### config.mk
export PLATFORM = asap7
export DESIGN_NAME = reset_sequencer
export DESIGN_NICKNAME = d
export VERILOG_FILES = /design/src/rtl/reset_sequencer.sv
export SDC_FILE = /design/constraint.sdc
export NUM_CORES = 1
export LEC_CHECK = 0
export ABC_CLOCK_PERIOD_IN_PS = 760
export BUFFER_PORTS_ARGS = -buffer_cell BUFx4_ASAP7_75t_R
export CORE_ASPECT_RATIO = 1.1
export CORE_MARGIN = 3
export CORE_UTILIZATION = 40
export CORNER = WC
export DETAILED_ROUTE_END_ITERATION = 16
export GPL_TIMING_DRIVEN = 0
export PLACE_DENSITY_LB_ADDON = 0.3
export SYNTH_ARGS = -nofsm -noshare
export SYNTH_HDL_FRONTEND = slang
export SYNTH_SLANG_ARGS = --single-unit
### constraint.sdc
# times in ps, capacitances in fF
create_clock -name clk_25 -period 760 [get_ports clk_25]
set_clock_uncertainty 20 [all_clocks]
set_input_delay 38 -clock clk_25 [delete_from_list [all_inputs] [get_ports clk_25]]
set_output_delay 38 -clock clk_25 [all_outputs]
set_load 1 [all_outputs]
### src/rtl/reset_sequencer.sv
// reset_sequencer: merges the power-on reset with soft-reset requests and
// drives N_DOMAINS reset outputs. All outputs are held together for
// HOLD_CYCLES, then released one at a time in index order, STAGGER_CYCLES
// apart. rst_cause records which sources triggered the current or last sequence.
module reset_sequencer #(
    parameter int          N_DOMAINS      = 4,
    parameter int          N_REQ          = 2,
    parameter logic [7:0]  HOLD_CYCLES    = 8'hFA,
    parameter logic [7:0]  STAGGER_CYCLES = 8'd25
) (
    input  logic                 clk_25,
    input  logic                 reset,
    input  logic [N_REQ-1:0]     soft_rst_req,
    output logic [N_DOMAINS-1:0] rst_out,
    output logic                 rst_done,
    output logic [N_REQ:0]       rst_cause
);

    localparam int IDX_W = (N_DOMAINS > 1) ? $clog2(N_DOMAINS) : 1;

    typedef enum logic [1:0] {
        ST_ASSERT  = 2'd0,
        ST_RELEASE = 2'd1,
        ST_RUN     = 2'd2
    } state_t;

    state_t               state_q, state_d;
    logic [7:0]           cnt_q, cnt_d;
    logic [IDX_W-1:0]     idx_q, idx_d;
    logic [N_DOMAINS-1:0] rst_out_q, rst_out_d;
    logic                 rst_done_q, rst_done_d;
    logic [N_REQ:0]       rst_cause_q, rst_cause_d;

    logic                 req_any;
    logic [N_REQ:0]       req_cause;

    assign req_any   = |soft_rst_req;
    assign req_cause = {soft_rst_req, 1'b0};

    // Next-state logic: hold count, staggered release, restart on request.
    always_comb begin
        // NOTE: every _d starts from its _q so no path leaves a variable unassigned, which would infer a latch.
        state_d     = state_q;
        cnt_d       = cnt_q;
        idx_d       = idx_q;
        rst_out_d   = rst_out_q;
        rst_done_d  = rst_done_q;
        rst_cause_d = rst_cause_q;

        case (state_q)
            ST_ASSERT: begin
                rst_cause_d = rst_cause_q | req_cause;
                if (req_any) begin
                    // A held request keeps stretching the hold period.
                    cnt_d = HOLD_CYCLES - 8'd1;
                end else if (cnt_q != 8'd0) begin
                    cnt_d = cnt_q - 8'd1;
                end else begin
                    rst_out_d[0] = 1'b0;
                    idx_d        = IDX_W'(1);
                    cnt_d        = STAGGER_CYCLES - 8'd1;
                    if (N_DOMAINS == 1) begin
                        rst_done_d = 1'b1;
                        state_d    = ST_RUN;
                    end else begin
                        state_d    = ST_RELEASE;
                    end
                end
            end

            ST_RELEASE: begin
                rst_cause_d = rst_cause_q | req_cause;
                if (req_any) begin
                    // Restart: domains already released go back into reset.
                    state_d   = ST_ASSERT;
                    rst_out_d = {N_DOMAINS{1'b1}};
                    cnt_d     = HOLD_CYCLES - 8'd1;
                    idx_d     = '0;
                end else if (cnt_q != 8'd0) begin
                    cnt_d = cnt_q - 8'd1;
                end else begin
                    for (int i = 0; i < N_DOMAINS; i++) begin
                        if (idx_q == IDX_W'(i)) begin
                            rst_out_d[i] = 1'b0;
                        end
                    end
                    cnt_d = STAGGER_CYCLES - 8'd1;
                    if (idx_q == IDX_W'(N_DOMAINS - 1)) begin
                        rst_done_d = 1'b1;
                        state_d    = ST_RUN;
                    end else begin
                        idx_d = idx_q + IDX_W'(1);
                    end
                end
            end

            ST_RUN: begin
                if (req_any) begin
                    // A new sequence starts; the previous cause is discarded.
                    state_d     = ST_ASSERT;
                    rst_out_d   = {N_DOMAINS{1'b1}};
                    rst_done_d  = 1'b0;
                    cnt_d       = HOLD_CYCLES - 8'd1;
                    idx_d       = '0;
                    rst_cause_d = req_cause;
                end
            end

            default: begin
                // Unused encoding: fall back into a full reset sequence.
                state_d    = ST_ASSERT;
                rst_out_d  = {N_DOMAINS{1'b1}};
                rst_done_d = 1'b0;
                cnt_d      = HOLD_CYCLES - 8'd1;
                idx_d      = '0;
            end
        endcase
    end

    // State registers with synchronous power-on reset taking priority over requests.
    always_ff @(posedge clk_25) begin
        if (reset) begin
            state_q     <= ST_ASSERT;
            cnt_q       <= HOLD_CYCLES - 8'd1;
            idx_q       <= '0;
            rst_out_q   <= {N_DOMAINS{1'b1}};
            rst_done_q  <= 1'b0;
            rst_cause_q <= {{N_REQ{1'b0}}, 1'b1};
        end else begin
            state_q     <= state_d;
            cnt_q       <= cnt_d;
            idx_q       <= idx_d;
            rst_out_q   <= rst_out_d;
            rst_done_q  <= rst_done_d;
            rst_cause_q <= rst_cause_d;
        end
    end

    assign rst_out   = rst_out_q;
    assign rst_done  = rst_done_q;
    assign rst_cause = rst_cause_q;

endmodule

==> impl_metrics.env <==
export IMPL_status="completed"
export IMPL_worst_slack_ps=348
export IMPL_maxCapViolations=0
export IMPL_wl_per_cell_um=1.41
export IMPL_timing_final_crit_period_ps=412
export IMPL_cts_tree="built"
export IMPL_cts_root_buf="BUFx2"
export IMPL_rows=23
export IMPL_p_total_w=0.0000428
export IMPL_worstSetupPathType="flop to flop"
export IMPL_clockBufferDepth=2
export IMPL_p_switching_w=0.0000103
export IMPL_p_clk_frac=0.299
export IMPL_drv_slew=0
export IMPL_vias=1126
export IMPL_cts_resized=0
export IMPL_initial_core_util=0.430
export IMPL_die_y_um=12.6
export IMPL_timing_fmax_ghz=2.43
export IMPL_hold_violations=0
export IMPL_crit_chain="AND5x2 > AND5x1 > OA21x2 > AND3x1 > OA21x2"
export IMPL_whs_ps=6.54
export IMPL_drive_gt1_frac=0.349
export IMPL_grt_usage=0.0227
export IMPL_p_int_w=0.0000323
export IMPL_hold_path_startpoint="soft_rst_req[1]"
export IMPL_syn_area_um2=16.0
export IMPL_startpoint_type="flop"
export IMPL_rsz0062_at_grt="no"
export IMPL_fin_crit_sh=0.542
export IMPL_h_tree_depth=1
export IMPL_synth_nets=136
export IMPL_hp_class="primary input to flop"
export IMPL_die_width_um=12.0
export IMPL_arrival_ps=443
export IMPL_grt_remaining_overflow=0
export IMPL_reg2reg_from="cnt_q[2]"
export IMPL_ir_worst_vdd_mv=0.777
export IMPL_grt_pass1_wl_um=457
export IMPL_synth_avg_cell_area_um2=0.121
export IMPL_n_antenna_cell=0
export IMPL_crit_slowest_cell="DFFHQNx1"
export IMPL_clock_latency_ps=71
export IMPL_cts_buffers=3
export IMPL_io_pins=12
export IMPL_synth_cells=132
export IMPL_setup_viol=0
export IMPL_avgViaCountPerCell=5.77
export IMPL_synth_seq_cells=20
export IMPL_core_area_um2=37.2
export IMPL_final_antenna_net_count=0
export IMPL_power_switching_share=0.241
export IMPL_gp_congestion=0.462
export IMPL_cp_common_cell="OA21x2"
export IMPL_cp_startpoint="cnt_q[2]"
export IMPL_clkSlewWorstSetupHoldPaths_ps=56
export IMPL_worstPathRequired_ps=791
export IMPL_ys_types=26
export IMPL_final_seq_area_um2=5.83
export IMPL_cts_sinks=20
export IMPL_routed_wl_um=275
export IMPL_yosys_warnings=1
export IMPL_multi_input_area_um2=8.75
export IMPL_synthTopCellsByArea="DFFHQNx1, AO21x1, OA21x2"
export IMPL_dp_slack_ps=358
export IMPL_layout_nets=154
export IMPL_portBuffers=11
export IMPL_synth_top_area_frac=0.364
export IMPL_cp_max_fo=5
export IMPL_crit_path_end_kind="flop"
export IMPL_p_per_area_nw_per_um2=2260
export IMPL_drt_iter0_markers=12
export IMPL_ys_seq_area_frac=0.364
export IMPL_first_pass_iters=4
export IMPL_dieArea_um2=152
export IMPL_grt_pass1_vias=1049
export IMPL_drc=0
export IMPL_place_hpwl_um=218
export IMPL_finalSetupTns_ps=0
export IMPL_leakagePower_nw=234
export IMPL_p_seq_frac=0.587
export IMPL_postLayoutCoreUtil=0.509
export IMPL_synth_largest_area_cell="DFFHQNx1"
export IMPL_slew_headroom=0.706
export IMPL_tightestPinTransition_ps=94.1
export IMPL_critPathMaxStageDelay_ps=115
export IMPL_area_delta_synth_final_pct=18.4
export IMPL_p_comb_frac=0.114
export IMPL_grt_max_degree=12
export IMPL_fillers=201
==> flip-flops by register name, indices dropped and copies added (netlist names) <==
name	flops
cnt_q	8
rst_out	4
rst_cause	3
idx_q	2
state_q	2
rst_done	1
==> through the flow <==
step	instance area (µm²)	cells
after floorplan	16.0	132
after global placement	18.5	189
after detailed placement	18.5	189
after CTS	19.0	195
after global routing	19.0	195
final	19.0	195
==> cell type report <==
class,count,share of cell area
multi-input combinational,87,0.462
sequential,20,0.308
tap,46,0.0708
timing repair buffer,13,0.0669
inverter,18,0.0423
buffer,7,0.0331
clock buffer,4,0.0177
==> cell usage after synthesis <==
master     n
NOR2x1     7
INVx1     17
XOR2x2     3
OA21x2    10
DFFHQNx1  20
AND4x2     1
OR3x1     11
BUFx6f     1
AND4x1     4
INVx2      1
OR4x1      1
AO21x1    13
AOI211x1   1
NOR2x2     1
BUFx2      3
AND5x2     1
NAND2x1   11
AND5x1     1
AO221x1    1
OR2x2      5
AND3x1     5
OA211x2    3
OAI21x1    3
AOI21x1    2
BUFx3      3
AND2x2     3
==> placed cells by master (no fill, tap or decap) <==
cell type and instances:
AND2x2 3, AND3x1 5, AND4x1 4, AND4x2 1, AND5x1 1, AND5x2 1
AO21x1 13, AO221x1 1, AOI211x1 1, AOI21x1 2, BUFx2 8, BUFx3 3
BUFx4 11, BUFx4f 1, BUFx6f 1, DFFHQNx1 20, INVx1 17, INVx2 1
NAND2x1 11, NOR2x1 7, NOR2x2 1, OA211x2 3, OA21x2 10, OAI21x1 3
OR2x2 5, OR3x1 11, OR4x1 1, XOR2x2 3
==> worst paths after layout <==
| path | to | slack, ps | cells past startpoint |
|---|---|---|---|
| worst min-delay path | state_q[1] | 7 | 3 |
| worst max register to register | idx_q[1] | 348 | 5 |
| worst min register to register | cnt_q[7] | 75 | 1 |
| worst max-delay path | idx_q[1] | 348 | 5 |
==> logic make-up after synthesis <==
family,share of synthesized area
AO/OA/AOI/OAI,0.213
XOR/XNOR,0.0301
buffers and inverters,0.0893
flip-flops,0.364
AND/OR/NAND/NOR,0.303
==> worst max-delay path: cells and delay by family (launching register included) <==
kind | cells | cell delay, ps
AOI/OAI and AO/OA | 2 | 75
DFF | 1 | 115
and+or+nand+nor | 3 | 182
==> layer usage <==
layer  part of all wire  vias to the layer above  GRT usage  wire length (µm)
M7                    0                        -          0                 0
M6                    0                        0          0                 0
M5                0.040                        0     0.0110                11
M4                0.084                       10     0.0118                23
M3                 0.46                       36     0.0419               127
M2                 0.41                      603     0.0465               112
M1                    -                      477          -                 -
==> power by group through the flow <==
| stage | registers, W | logic (W) | clock network (W) |
|---|---|---|---|
| after floorplan | 0.0000261 | 0.00000331 | 0 |
| after global placement | 0.0000262 | 0.00000477 | 0 |
| after detailed placement | 0.0000262 | 0.00000481 | 0 |
| after CTS | 0.0000251 | 0.00000496 | 0.0000131 |
| after global routing | 0.0000252 | 0.00000520 | 0.0000137 |
| final | 0.0000251 | 0.00000489 | 0.0000128 |
==> what timing repair did <==
item | CTS | global route
endpoints found under the setup margin | 0 | 0
hold buffers | 2 | 0
endpoints found under the hold margin | 5 | 0
setup buffers | 0 | 0
No activity file was read; power rests on OpenSTA's default activity.
